<file path="src/rtl/crc_lut_pkg.sv">
// Shared types and constants for the byte-serial CRC lookup-table sequencer.
// CRC_LUT_SEQ_REG_TAB_EN adds the ISSUE/UPDATE sub-phase for a registered table.
package crc_lut_pkg;

  localparam int CRC_W  = 32;
  localparam int TAB_AW = 8;

  localparam logic [CRC_W-1:0] CRC_INIT_DEF    = 32'hFFFF_FFFF;
  localparam logic [CRC_W-1:0] CRC_XOR_OUT_DEF = 32'hFFFF_FFFF;

  typedef enum logic [1:0] {
    IDLE = 2'd0,
    RUN  = 2'd1,
    DONE = 2'd2
  } state_t;

`ifdef CRC_LUT_SEQ_REG_TAB_EN
  typedef enum logic {
    ISSUE  = 1'b0,
    UPDATE = 1'b1
  } phase_t;
`endif

endpackage

</file>
<file path="src/rtl/crc_lut_seq.sv">
// Byte-serial CRC sequencer driving an external 256x32 lookup table.
// Define CRC_LUT_SEQ_REG_TAB_EN when the table has a registered (1-cycle) read.
module crc_lut_seq
  import crc_lut_pkg::*;
#(
  parameter logic [CRC_W-1:0] INIT    = CRC_INIT_DEF,
  parameter logic [CRC_W-1:0] XOR_OUT = CRC_XOR_OUT_DEF
) (
  input  logic             clk,
  input  logic             rstn,
  input  logic             s_valid,
  output logic             s_ready,
  input  logic [31:0]      s_data,
  input  logic [1:0]       s_bytes,
  input  logic             s_last,
  output logic [31:0]      tab_addr,
  input  logic [CRC_W-1:0] tab_rdata,
  output logic             m_valid,
  input  logic             m_ready,
  output logic [CRC_W-1:0] m_crc,
  output logic             busy
);

  state_t             state;
  logic [CRC_W-1:0]   crc;
  logic [31:0]        word;
  logic [2:0]         nbytes;
  logic [1:0]         byte_idx;
  logic               last;
  logic               sof;

  logic [7:0]         cur_byte;
  logic [TAB_AW-1:0]  index;
  logic [CRC_W-1:0]   crc_next;
  logic               last_byte;
  logic               step_en;

`ifdef CRC_LUT_SEQ_REG_TAB_EN
  phase_t phase;
  // The table answers one cycle after the address, so only UPDATE consumes it.
  assign step_en = (phase == UPDATE);
`else
  assign step_en = 1'b1;
`endif

  always_comb begin
    cur_byte  = word[{byte_idx, 3'b000} +: 8];
    index     = crc[7:0] ^ cur_byte;
    crc_next  = (crc >> 8) ^ tab_rdata;
    last_byte = ({1'b0, byte_idx} == (nbytes - 3'd1));
  end

  // The index depends only on registered state, so it is stable for the whole RUN cycle.
  assign tab_addr = (state == RUN) ? {{(32 - TAB_AW){1'b0}}, index} : 32'd0;
  assign s_ready  = (state == IDLE);
  assign busy     = (state != IDLE) || !sof;

  // NOTE: every register here uses <= so all updates see the pre-edge values of crc/byte_idx.
  always_ff @(posedge clk or negedge rstn) begin
    if (!rstn) begin
      state    <= IDLE;
      crc      <= INIT;
      sof      <= 1'b1;
      word     <= '0;
      nbytes   <= '0;
      byte_idx <= '0;
      last     <= 1'b0;
      m_valid  <= 1'b0;
      m_crc    <= '0;
`ifdef CRC_LUT_SEQ_REG_TAB_EN
      phase    <= ISSUE;
`endif
    end else begin
      case (state)
        IDLE: begin
          if (s_valid) begin
            word     <= s_data;
            nbytes   <= (s_bytes == 2'd0) ? 3'd4 : {1'b0, s_bytes};
            last     <= s_last;
            byte_idx <= '0;
            state    <= RUN;
`ifdef CRC_LUT_SEQ_REG_TAB_EN
            phase    <= ISSUE;
`endif
            if (sof) begin
              crc <= INIT;
              sof <= 1'b0;
            end
          end
        end
        RUN: begin
`ifdef CRC_LUT_SEQ_REG_TAB_EN
          phase <= (phase == ISSUE) ? UPDATE : ISSUE;
`endif
          if (step_en) begin
            crc      <= crc_next;
            byte_idx <= byte_idx + 2'd1;
            if (last_byte) begin
              if (last) begin
                state   <= DONE;
                m_valid <= 1'b1;
                m_crc   <= crc_next ^ XOR_OUT;
              end else begin
                state <= IDLE;
              end
            end
          end
        end
        DONE: begin
          if (m_ready) begin
            m_valid <= 1'b0;
            crc     <= INIT;
            sof     <= 1'b1;
            state   <= IDLE;
          end
        end
        default: state <= IDLE;
      endcase
    end
  end

endmodule

</file>
<file path="config.mk">
export PLATFORM = ihp-sg13g2
export DESIGN_NAME = crc_lut_seq
export DESIGN_NICKNAME = d
export VERILOG_FILES = /design/src/rtl/crc_lut_pkg.sv /design/src/rtl/crc_lut_seq.sv
export SDC_FILE = /design/constraint.sdc
export NUM_CORES = 1
export LEC_CHECK = 0
export ABC_AREA = 1
export BUFFER_PORTS_ARGS = -buffer_cell sg13g2_buf_1
export CAP_MARGIN = 10
export CORE_MARGIN = 30
export CORE_UTILIZATION = 54
export CTS_CLUSTER_DIAMETER = 200
export DETAILED_ROUTE_END_ITERATION = 10
export PLACE_DENSITY = 0.81
export SYNTH_ARGS = -nofsm -noshare
export SYNTH_HDL_FRONTEND = slang
export SYNTH_SLANG_ARGS = --single-unit
</file>
<file path="constraint.sdc">
create_clock -name clk -period 1.14 [get_ports clk]
set_input_delay 0.171 -clock clk [delete_from_list [all_inputs] [get_ports clk]]
set_output_delay 0.171 -clock clk [all_outputs]
set_load 0.01 [all_outputs]
</file>
# Word level (Yosys, flattened, before mapping)

Index checks and enable logic that the tools add are counted.

Flip-flop bits (word level): 106
Bits of input ports: 71
Output and inout bits: 67
Logic and storage cells: 59

Add/subtract/negate cells: 2
Eq/ne operators: 8
Shift-type cells: 1
Mux-type cells: 20
Bitwise logic cells: 3
Reduce and logical (&&, ||, !) cells: 16

Operators with widths:

| kind                  | count |
|---|---|
| $mux W32              | 3 |
| $pmux W32 S3          | 1 |
| $not A32 Y32          | 1 |
| $shiftx A32 B6 Y8     | 1 |
| $xor A24 B32 Y32      | 1 |
| $mux W2               | 5 |
| $reduce_and A3 Y1     | 3 |
| $mux W8               | 1 |
| $ne A2 B2 Y1 const B  | 4 |
| $reduce_and A4 Y1     | 2 |
| $reduce_bool A2 Y1    | 4 |
| $xor A8 B8 Y8         | 1 |
| $pmux W2 S3           | 1 |
| $mux W1               | 5 |
| $logic_not A2 Y1      | 2 |
| $pmux W1 S2           | 2 |
| $pmux W2 S2           | 1 |
| $reduce_and A2 Y1     | 2 |
| $eq A2 B3 Y1          | 1 |
| $mux W3               | 1 |
| $reduce_bool A3 Y1    | 1 |
| $sub A3 B1 Y3 const B | 1 |
| $add A2 B1 Y2 const B | 1 |
| $eq A2 B1 Y1 const B  | 1 |
| 4 further kinds       | 4 |

# Logic depth before layout (Yosys ltp)

Gate-level depths: netlist (run 1).

Depth after elaboration: 4
Depth in mapped cells: 10
Depth with buffers taken out: 7

# Least setup slack after synthesis (run 1)

No wires, ideal clock.

Kind: register to register
From: register byte_idx[1]
To: register m_crc[25]
Library setup time: 0.119 ns
Arrival: 0.868 ns
Required time: 1.021 ns
Setup slack: 0.153 ns
Cell stages (with the launch flop): 10
Buffers on the path: 3
Period minus slack after synthesis: 0.987 ns
Cells stage by stage: dfrbpq_1 > xnor2_1 > nand2_1 > nand2_1 > buf_8 > nand3_1 > buf_8 > buf_16 > nand2_2 > nand2_2

Cells in the longest elaborated chain, start to end: 2

RTL lines:

| element                     | line               | RTL |
|---|---|---|
| from (decl)                 | crc_lut_seq.sv:28  | `logic [1:0] byte_idx;` |
| from (signal assigned)      | crc_lut_seq.sv:97  | `byte_idx <= byte_idx + 2'd1;` |
| $eq A2 B3 Y1                | crc_lut_seq.sv:50  | `last_byte = ({1'b0, byte_idx} == (nbytes - 3'd1));` |
| $reduce_and A3 Y1 (no line) | -                  |  |
| to (signal assigned)        | crc_lut_seq.sv:102 | `m_crc <= crc_next ^ XOR_OUT;` |
| to (decl)                   | crc_lut_seq.sv:20  | `output logic [CRC_W-1:0] m_crc,` |

No other way between the ends.
A chain may end at the register's enable or synchronous reset.

# Worst setup path after layout (run 1)

From: register byte_idx[0]
To: output port tab_addr[2]

Cells in the longest elaborated chain, start to end: 3

RTL lines:

| element           | line              | RTL |
|---|---|---|
| $shiftx A32 B6 Y8 | crc_lut_seq.sv:47 | `cur_byte = word[{byte_idx, 3'b000} +: 8];` |
| $xor A8 B8 Y8     | crc_lut_seq.sv:48 | `index = crc[7:0] ^ cur_byte;` |
| $mux W8           | crc_lut_seq.sv:54 | `assign tab_addr = (state == RUN) ? {{(32 - TAB_AW){1'b0}}, index} : 32'd0;` |
| to (decl)         | crc_lut_seq.sv:16 | `output logic [31:0] tab_addr,` |

No other way between the ends.

==> run_results.csv, run 1 <==
group,metric,value,unit
worst_setup_path,start_kind,"flip-flop",
floorplan,num_rows,35,
min_path,min_from,"s_data[25]",
pwr,switching_share,30.85,%
placed_design,placed_area,10830,sq um
timing,slew_headroom,89.51,%
route,drt_wl_total,21620,um
floorplan,initial_utilization,54.54,%
route,vias,4241,
placed_design,globalplace.congestion,0.5557,
worst_setup_path,startpoint,"byte_idx[0]$_DFFE_PN0P_",
outcome,status,"complete, but fails checks",
timing,skew,0.005043,ns
route,route.detailed.drc,0,
final_layout,mostFrequentLayoutCells,"143 x buf_1, 103 x dfrbpq_1, 82 x nand2_1, 62 x nand2_2, 55 x inv_1",
route,via_per_inst,5.716,
worst_setup_path,crit_type,"reg -> out",
timing,setup_viol,15,
pwr,p_seq_share,50.1,%
floorplan,die_h,193.3,um
logic_synthesis,synthDistinctLibCells,27,
floorplan,taps,0,
floorplan,dieWidth,193.3,um
worst_setup_path,cp-end-kind,"primary output",
pwr,power.leakage,462.0,nW
pwr,power.switching,5.210,mW
worst_setup_path,reg2reg_slack,-0.02,ns
timing,tns,-1.485,ns
clock_network,clkLatencyLatePin,0.33,ns
route,drt-wirelength-per-cell,29.13,um
global_route,antenna_found_initial,0,
timing,period_minus_slack,1.336,ns
placed_design,dpl.cell_count,709,
clock_network,clock-sinks,106,
clock_network,root_buffer,"buf_4",
clock_network,numCtsBuffers,17,
route,initialDrtViolationCount,212,
flow_run,drv_cap,0,
outcome,violations,"max-fanout violations, negative setup slack",
worst_setup_path,rr_worst_depth,10,
worst_setup_path,cp_max_fo,6,
global_route,grt_pass1_vias,4361,
worst_setup_path,r2r_end,"m_crc[5]$_DFFE_PN0P_",
final_layout,area_delta_synth_final,20.54,%
worst_setup_path,cp-endpoint,"tab_addr[2]",
logic_synthesis,ys_ff_latch,106,
timing,worstMarginPinSlew,0.2630,ns
floorplan,core_area,17590,sq um
final_layout,drive_gt1_share,21.70,%
pwr,combPwrFrac,38.3,%
timing,rsz0062_at_grt,"true",
final_layout,n_antenna_cell,0,
clock_network,clk_pin_slew,0.04,ns
global_route,grt_usage,7.667,%
final_layout,final_cells,742,
floorplan,io_pins,138,
worst_setup_path,critPathRequiredTime,0.97,ns
clock_network,clk_path_buf_depth,2,
timing,timing.fmax,0.7487,GHz
timing,drv_fanout,1,
timing,whs,0.02687,ns
pwr,pwr-share-clk,11.6,%
timing,final_hold_viol_count,0,
worst_setup_path,worstPathArrival,1.16,ns
pwr,irDropWorstVdd,27.91,mV
min_path,hold_class,"in -> reg",
logic_synthesis,synth_cells,543,
route,ant_nets,0,
pwr,internal-power,11.68,mW
logic_synthesis,netlist_area,9595,sq um
timing,finalCritPeriodShare,117.2,%
logic_synthesis,yosysWarnings,1,
logic_synthesis,syn_area_per_cell,17.67,sq um
clock_network,cts_tree,"built",
final_layout,fin_nets,809,
final_layout,final_util,65.75,%
logic_synthesis,yosysSeqAreaShare,54.12,%
pwr,power,16.89,mW
timing,drv_slew,0,
timing,fin_ws,-0.1956,ns
global_route,grt_overflow,0,
global_route,grt_max_degree,17,
pwr,cellPowerDensity,1460,nW/um^2
final_layout,final_common_cell,"buf_1",
placed_design,hpwl,17830,um
worst_setup_path,r2r-start,"byte_idx[0]$_DFFE_PN0P_",
route,firstDrtPassIters,4,
clock_network,htreeDepth,4,
final_layout,fin_area,11570,sq um
global_route,grt_pass1_wl,31740,um
placed_design,port_buffers,113,
placed_design,preCtsSetupSlack,-0.007038,ns
floorplan,die_area,37360,sq um
==> kinds of logic after synthesis <==
family | Yosys count | synth area share [%]
mux | 33 | 6.241
simple gates | 203 | 19.04
flops | 106 | 54.12
other cells | 1 | 0.07565
buf+inv | 108 | 10.19
xor+xnor | 25 | 3.782
compound gates | 67 | 6.540
==> synth_stat cells (all sizes together) <==
| library cell | count | area, sq um |
|---|---|---|
| a21oi | 19 | 177.8 |
| a22oi | 8 | 86.79 |
| buf | 56 | 685.8 |
| dfrbpq | 106 | 5193 |
| inv | 52 | 292.1 |
| mux2 | 33 | 598.8 |
| nand2 | 144 | 1252 |
| nand2b | 2 | 18.14 |
| nand3 | 3 | 27.22 |
| nand3b | 1 | 12.70 |
| nand4 | 32 | 348.4 |
| nor2 | 18 | 137.9 |
| nor2b | 3 | 30.84 |
| o21ai | 40 | 362.9 |
| tielo | 1 | 7.258 |
| xnor2 | 1 | 14.52 |
| xor2 | 24 | 348.4 |
==> cell type report <==
class | count | area (sq um)
inverter | 52 | 292.1
clock inverter | 6 | 32.66
clock buffer | 17 | 391.9
timing repair buffer | 209 | 2001
multi-input combinational | 328 | 3475
sequential | 106 | 5198
tie | 24 | 174.2
fill | 846 | 6026
==> registers in the layout, summed over array words and instances, names as in the netlist <==
name	cells
word	32
crc	32
sof	1
state	2
last	1
nbytes	3
m_crc	32
m_valid	1
byte_idx	2
==> worst min-delay path by stage <==
| stage | to | slack (ns) | cells past startpoint |
|---|---|---|---|
| global placement | m_crc[15]$_DFFE_PN0P_ | 0.28 | 2 |
| finish | word[25]$_DFFE_PN0P_ | 0.03 | 2 |
| global route | word[25]$_DFFE_PN0P_ | 0.001 | 2 |
| floorplan | state[1]$_DFFE_PN0P_ | 0.25 | 1 |
| detailed placement | m_crc[10]$_DFFE_PN0P_ | 0.28 | 2 |
| CTS | word[25]$_DFFE_PN0P_ | 0.01 | 2 |
==> worst max-delay path, stage by stage, from the launching register on <==
cell,delay (ns)
dfrbpq_2,0.21
inv_2,0.06
buf_2,0.11
nand2_1,0.06
a22oi_1,0.13
nand2_1,0.11
nand2_2,0.05
nor2_2,0.03
buf_2,0.09
==> power groups by stage <==
stage,Clock (mW),Combinational [mW],Sequential (mW)
floorplan,0,4.18,8.38
global placement,0,5.65,8.44
detailed placement,0,5.92,8.50
CTS,1.98,6.16,8.47
global route,2.11,7.11,8.60
finish,1.95,6.47,8.46
==> timing repair <==
item / 4_1_cts / 5_1_grt
resized for setup: 20 / 27
endpoints found under the setup margin: 18 / 43
pin swaps: 9 / 13
hold buffers: 1 / 2
hold endpoints to repair: 1 / 2
setup buffers: 7 / 1
==> metal layers <==
layer | track usage [%] | wire (um) | vias up
Metal1 | - | - | 2194
Metal2 | 19.27 | 11600 | 1922
Metal3 | 11.83 | 9241 | 123
Metal4 | 0.4210 | 777 | 2
Metal5 | 0 | 2 | -
Power figures use the tool's default switching activity.
==> run 2: changes to the inputs <==
- RECOVER_POWER: unset -> 100
- clock period: 1.14 -> 1.3 ns (I/O delays scaled with it)
==> run 2 against run 1 <==
Net effect:
- the run still ends with max-fanout violations, negative setup slack unresolved
- combinational power decreased by 14%
- final area decreased by 2.4%
- global-route usage is essentially flat
- flip-flop and latch count unchanged
- critical path type unchanged
- largest power group unchanged
==> run_results.csv, run 2 (synthesis results as in run 1) <==
group,metric,value,unit
final_layout,area_delta_synth_final,17.66,%
placed_design,port_buffers,113,
clock_network,cts_tree,"built",
timing,finalCritPeriodShare,105.7,%
route,drt_wl_total,21480,um
final_layout,drive_gt1_share,19.12,%
timing,skew,0.004488,ns
clock_network,root_buffer,"buf_4",
worst_setup_path,critPathRequiredTime,1.11,ns
clock_network,clkLatencyLatePin,0.34,ns
floorplan,dieWidth,193.3,um
route,firstDrtPassIters,4,
timing,timing.fmax,0.7277,GHz
clock_network,clock-sinks,106,
pwr,power.leakage,461.9,nW
placed_design,dpl.cell_count,697,
worst_setup_path,cp-end-kind,"primary output",
timing,tns,-0.4335,ns
final_layout,final_cells,727,
worst_setup_path,critPathTopFamily,"buffers and inverters",
placed_design,hpwl,17380,um
outcome,status,"complete, but fails checks",
pwr,irDropWorstVdd,23.74,mV
final_layout,fill_cells,906,
floorplan,num_rows,35,
final_layout,mostFrequentLayoutCells,"158 x buf_1, 104 x dfrbpq_1, 78 x nand2_1, 66 x nand2_2, 54 x inv_1",
route,initialDrtViolationCount,182,
floorplan,die_area,37360,sq um
worst_setup_path,slowest_stage,"dfrbpq_2",
pwr,power.switching,4.594,mW
route,drt-wirelength-per-cell,29.54,um
worst_setup_path,cp_max_fo,8,
min_path,hold_class,"in -> reg",
pwr,pwr-share-clk,11.8,%
global_route,grt_usage,7.685,%
clock_network,clk_pin_slew,0.04,ns
final_layout,n_antenna_cell,0,
clock_network,cts_hold_buffers,0,
pwr,internal-power,10.10,mW
timing,fin_ws,-0.07417,ns
timing,drv_slew,0,
timing,drv_fanout,1,
timing,slew_headroom,89.85,%
floorplan,initial_utilization,54.54,%
pwr,combPwrFrac,37.8,%
worst_setup_path,start_kind,"flip-flop",
pwr,power,14.69,mW
global_route,grt_pass1_vias,4296,
worst_setup_path,crit_type,"reg -> out",
global_route,grt_pass1_wl,31630,um
global_route,grt_max_degree,17,
timing,final_hold_viol_count,0,
outcome,violations,"max-fanout violations, negative setup slack",
floorplan,core_area,17590,sq um
global_route,grt_overflow,0,
route,vias,4156,
clock_network,htreeDepth,4,
clock_network,clk_path_buf_depth,2,
route,via_per_inst,5.717,
flow_run,drv_cap,0,
floorplan,taps,0,
timing,whs,0.01941,ns
worst_setup_path,slowest_delay,0.23,ns
pwr,cellPowerDensity,1302,nW/um^2
timing,period_minus_slack,1.374,ns
timing,worstMarginPinSlew,0.2545,ns
pwr,p_seq_share,50.5,%
floorplan,io_pins,138,
route,ant_nets,0,
final_layout,fin_nets,794,
final_layout,final_common_cell,"buf_1",
worst_setup_path,path_common_cell,"nand2_1",
worst_setup_path,cp_cell_sequence,"inv_4, buf_8, nand2_1, a22oi_1, nand2_1, nand2_1, nor2_2, buf_2",
pwr,switching_share,31.27,%
route,route.detailed.drc,0,
global_route,antenna_found_initial,0,
final_layout,largestRegisters,"crc x32, m_crc x32, word x32",
worst_setup_path,worstPathArrival,1.18,ns
clock_network,numCtsBuffers,17,
worst_setup_path,crit_buf_inv,3,
timing,rsz0062_at_grt,"true",
floorplan,die_h,193.3,um
timing,setup_viol,8,
placed_design,globalplace.congestion,0.5623,
[run 2: changes by cell type in the layout (fill, tap and decap cells not counted), sizes merged]
cell	delta
buf	-12
dlygate4sd3	-3
[run 2: per-layer routing]
| metal | GRT usage (%) | vias up | wire length [um] |
|---|---|---|---|
| Metal2 | 19.58 | 1904 | 11540 |
| Metal3 | 11.79 | 87 | 9314 |
| Metal5 | 0 | - | 59 |
| Metal1 | - | 2163 | - |
| Metal4 | 0.2406 | 2 | 561 |
[run 2: path summary, 6_finish.rpt]
check                                   startpoint               endpoint  slack (ns)  cells after the start
hold reg to reg              m_crc[11]$_DFFE_PN0P_  m_crc[11]$_DFFE_PN0P_        0.29                      2
min in group asynchronous                     rstn  m_crc[28]$_DFFE_PN0P_        0.20                      1
setup reg to reg           byte_idx[1]$_DFFE_PN0P_   m_crc[8]$_DFFE_PN0P_        0.07                      9
setup / recovery           byte_idx[0]$_DFFE_PN0P_            tab_addr[4]       -0.07                      8
max in group asynchronous                     rstn  nbytes[1]$_DFFE_PN0P_        0.53                      3
hold / removal                             m_ready   state[1]$_DFFE_PN0P_        0.02                      2
[run 2: what timing repair did]
item                       CTS  global route
setup buffers                5             2
pin swaps                   11            11
gates resized for setup     38            18
setup endpoints to repair    8            11
[run 2: layout make-up]
| type | instances | area [sq um] | share of cell area [%] |
|---|---|---|---|
| clock buffers | 17 | 391.9 | 3.472 |
| clock inverters | 6 | 32.66 | 0.2893 |
| multi-input cells | 328 | 3498 | 30.99 |
| flip-flops and latches | 106 | 5196 | 46.03 |
| inverters | 52 | 297.6 | 2.636 |
| repair buffers | 194 | 1698 | 15.04 |
| tie cells | 24 | 174.2 | 1.543 |
[run 2: metrics by stage]
stage	setup WS [ns]	cell area [sq um]	util, %
detailed placement	0.09624	10610	60.34
global placement	0.1334	10610	60.34
global route	-0.1663	11290	64.18
CTS	-0.07048	11230	63.86
finish	-0.07417	11290	64.18
floorplan	0.3128	9761	-
[run 2: power groups by stage]
stage	combinational (mW)	sequential, mW	clock [mW]
2_1_floorplan	3.66	7.35	0
3_3_place_gp	4.88	7.38	0
3_5_place_dp	5.10	7.42	0
4_1_cts	5.42	7.41	1.75
5_1_grt	6.07	7.54	1.85
6_report	5.55	7.42	1.73
==> run 3: changes to the inputs <==
- CELL_PAD_IN_SITES_DETAIL_PLACEMENT: unset -> 0
- CELL_PAD_IN_SITES_GLOBAL_PLACEMENT: unset -> 1
- CORE_UTILIZATION: 54 -> 43
- GPL_ROUTABILITY_DRIVEN: unset -> 1
==> run 3 against run 2 <==
Net effect:
- first-iteration DRC count down 25%
- the flow finishes with violations (max-fanout violations)
- setup slack better by 0.087 ns
- total power up 6.4%
- hold slack better by 0.033 ns
- critical endpoint is now tab_addr[6]
- global-route usage down 1.1 points
- cell count down 0.28%
- sequential power about the same
==> run_results.csv, run 3 (synthesis results as in run 1) <==
group,metric,value,unit
placed_design,port_buffers,113,
worst_setup_path,crit_type,"reg -> out",
route,via_per_inst,5.621,
timing,final_hold_viol_count,0,
worst_setup_path,rr_worst_depth,7,
final_layout,ff_latch_area,5196,sq um
min_path,hold_class,"in -> reg",
worst_setup_path,start_kind,"flip-flop",
worst_setup_path,cp_max_fo,7,
final_layout,final_cells,725,
global_route,antenna_found_initial,0,
floorplan,dieWidth,209.4,um
route,top_layer,"Metal4",
placed_design,globalplace.congestion,0.5416,
timing,whs,0.05257,ns
timing,drv_slew,0,
timing,skew,0.01137,ns
final_layout,fin_nets,792,
clock_network,clock-sinks,106,
min_path,timing.hold.worst_endpoint,"state[1]$_DFFE_PN0P_",
floorplan,taps,0,
outcome,violations,"max-fanout violations",
timing,slew_headroom,90.33,%
final_layout,final_common_cell,"buf_1",
clock_network,numCtsBuffers,17,
clock_network,htreeDepth,4,
clock_network,root_buffer,"buf_8",
global_route,grt_overflow,0,
global_route,grt_max_degree,17,
clock_network,cts_hold_buffers,0,
global_route,grt_pass1_vias,4483,
timing,timing.fmax,0.7772,GHz
final_layout,drive_gt1_share,18.07,%
timing,worstMarginPinSlew,0.2426,ns
timing,drv_fanout,1,
route,drt_wl_total,21720,um
final_layout,final_util,52.62,%
min_path,hold_depth,2,
final_layout,largestRegisters,"crc x32, m_crc x32, word x32",
timing,finalCritPeriodShare,98.98,%
placed_design,hpwl,17510,um
route,initialDrtViolationCount,137,
worst_setup_path,cp-end-kind,"primary output",
floorplan,die_h,209.4,um
worst_setup_path,critPathRequiredTime,1.11,ns
final_layout,multi_input_area,3500,sq um
outcome,status,"complete, but fails checks",
global_route,grt_usage,6.548,%
clock_network,clk_path_buf_depth,2,
timing,setup_viol,0,
flow_run,drv_cap,0,
worst_setup_path,r2r_end,"m_crc[16]$_DFFE_PN0P_",
final_layout,n_antenna_cell,0,
route,ant_nets,0,
clock_network,clk_pin_slew,0.03,ns
floorplan,initial_utilization,43.74,%
placed_design,dpl.cell_count,696,
worst_setup_path,r2r-start,"byte_idx[0]$_DFFE_PN0P_",
route,firstDrtPassIters,4,
clock_network,clkLatencyLatePin,0.31,ns
floorplan,die_area,43840,sq um
pwr,power.leakage,718.4,nW
route,wl_metal3,9785,um
route,wl_metal4,207,um
final_layout,area_delta_synth_final,20.31,%
route,drt-metal2-wl,11720,um
route,route.detailed.drc,0,
timing,rsz0062_at_grt,"true",
final_layout,fill_cells,1258,
route,drt-wirelength-per-cell,29.95,um
floorplan,core_area,21940,sq um
worst_setup_path,reg2reg_slack,0.09,ns
worst_setup_path,worstPathArrival,1.09,ns
timing,period_minus_slack,1.287,ns
clock_network,cts_tree,"built",
min_path,min_from,"m_ready",
final_layout,mostFrequentLayoutCells,"166 x buf_1, 104 x dfrbpq_1, 74 x nand2_1, 70 x nand2_2, 54 x inv_1",
pwr,irDropWorstVdd,20.48,mV
floorplan,io_pins,138,
floorplan,num_rows,39,
route,vias,4075,
pwr,cellPowerDensity,1354,nW/um^2
global_route,grt_pass1_wl,32160,um
-- run 3: cell types whose count changed in the layout (fill, tap and decap cells not counted), sizes merged --
cell | before | now
buf | 211 | 209
-- run 3: repair_timing --
item / in CTS / in global routing
pin swaps: 7 / 14
setup buffers: 3 / 3
setup endpoints to repair: 8 / 20
resized for setup: 24 / 34
-- run 3: worst max path at each step --
stage	from	cells after the start	slack (ns)	end
after CTS	byte_idx[0]$_DFFE_PN0P_	8	-0.02	tab_addr[6]
after global routing	byte_idx[0]$_DFFE_PN0P_	8	-0.08	tab_addr[5]
after floorplan	byte_idx[1]$_DFFE_PN0P_	9	0.31	m_crc[25]$_DFFE_PN0P_
after detailed placement	byte_idx[1]$_DFFE_PN0P_	7	0.06	m_crc[29]$_DFFE_PN0P_
final	byte_idx[0]$_DFFE_PN0P_	8	0.01	tab_addr[6]
after global placement	byte_idx[1]$_DFFE_PN0P_	7	0.15	m_crc[21]$_DFFE_PN0P_
-- run 3: per-stage QoR --
| step | power [mW] | setup TNS, ns | area [sq um] | setup WS, ns |
|---|---|---|---|---|
| finish | 15.63 | 0 | 11540 | 0.01327 |
| global route | 16.50 | -0.5210 | 11540 | -0.07823 |
| CTS | 15.42 | -0.06637 | 11390 | -0.02151 |
| detailed placement | 12.38 | 0 | 10510 | 0.06126 |
| global placement | 12.24 | 0 | 10510 | 0.1465 |
| floorplan | 11.01 | 0 | 9761 | 0.3128 |
-- run 3: area by class of cell --
| class | count | share of cell area [%] |
|---|---|---|
| Clock buffer | 17 | 6.492 |
| Clock inverter | 6 | 0.2829 |
| Inverter | 52 | 2.609 |
| Multi-Input combinational cell | 328 | 30.32 |
| Sequential cell | 106 | 45.02 |
| Tie cell | 24 | 1.509 |
| Timing Repair Buffer | 192 | 13.77 |
-- run 3: routing by layer --
layer	vias to the layer above	global-route usage [%]
Metal1	2152	-
Metal3	32	10.87
Metal4	0	0
Metal5	-	0
Metal2	1891	15.84
-- run 3: power breakdown --
part           internal (mW)  switching, mW
sequential              6.74          0.674
combinational           2.36           3.05
clock                   1.86          0.951
total                   11.0           4.67
-- run 3: critical path: stages, from the launching register on --
cell      delay (ns)
dfrbpq_2        0.22
inv_4           0.06
buf_8           0.09
nand2_2         0.04
a22oi_1         0.13
nand2_1         0.09
nand2_2         0.04
nor2_2          0.03
buf_2           0.09
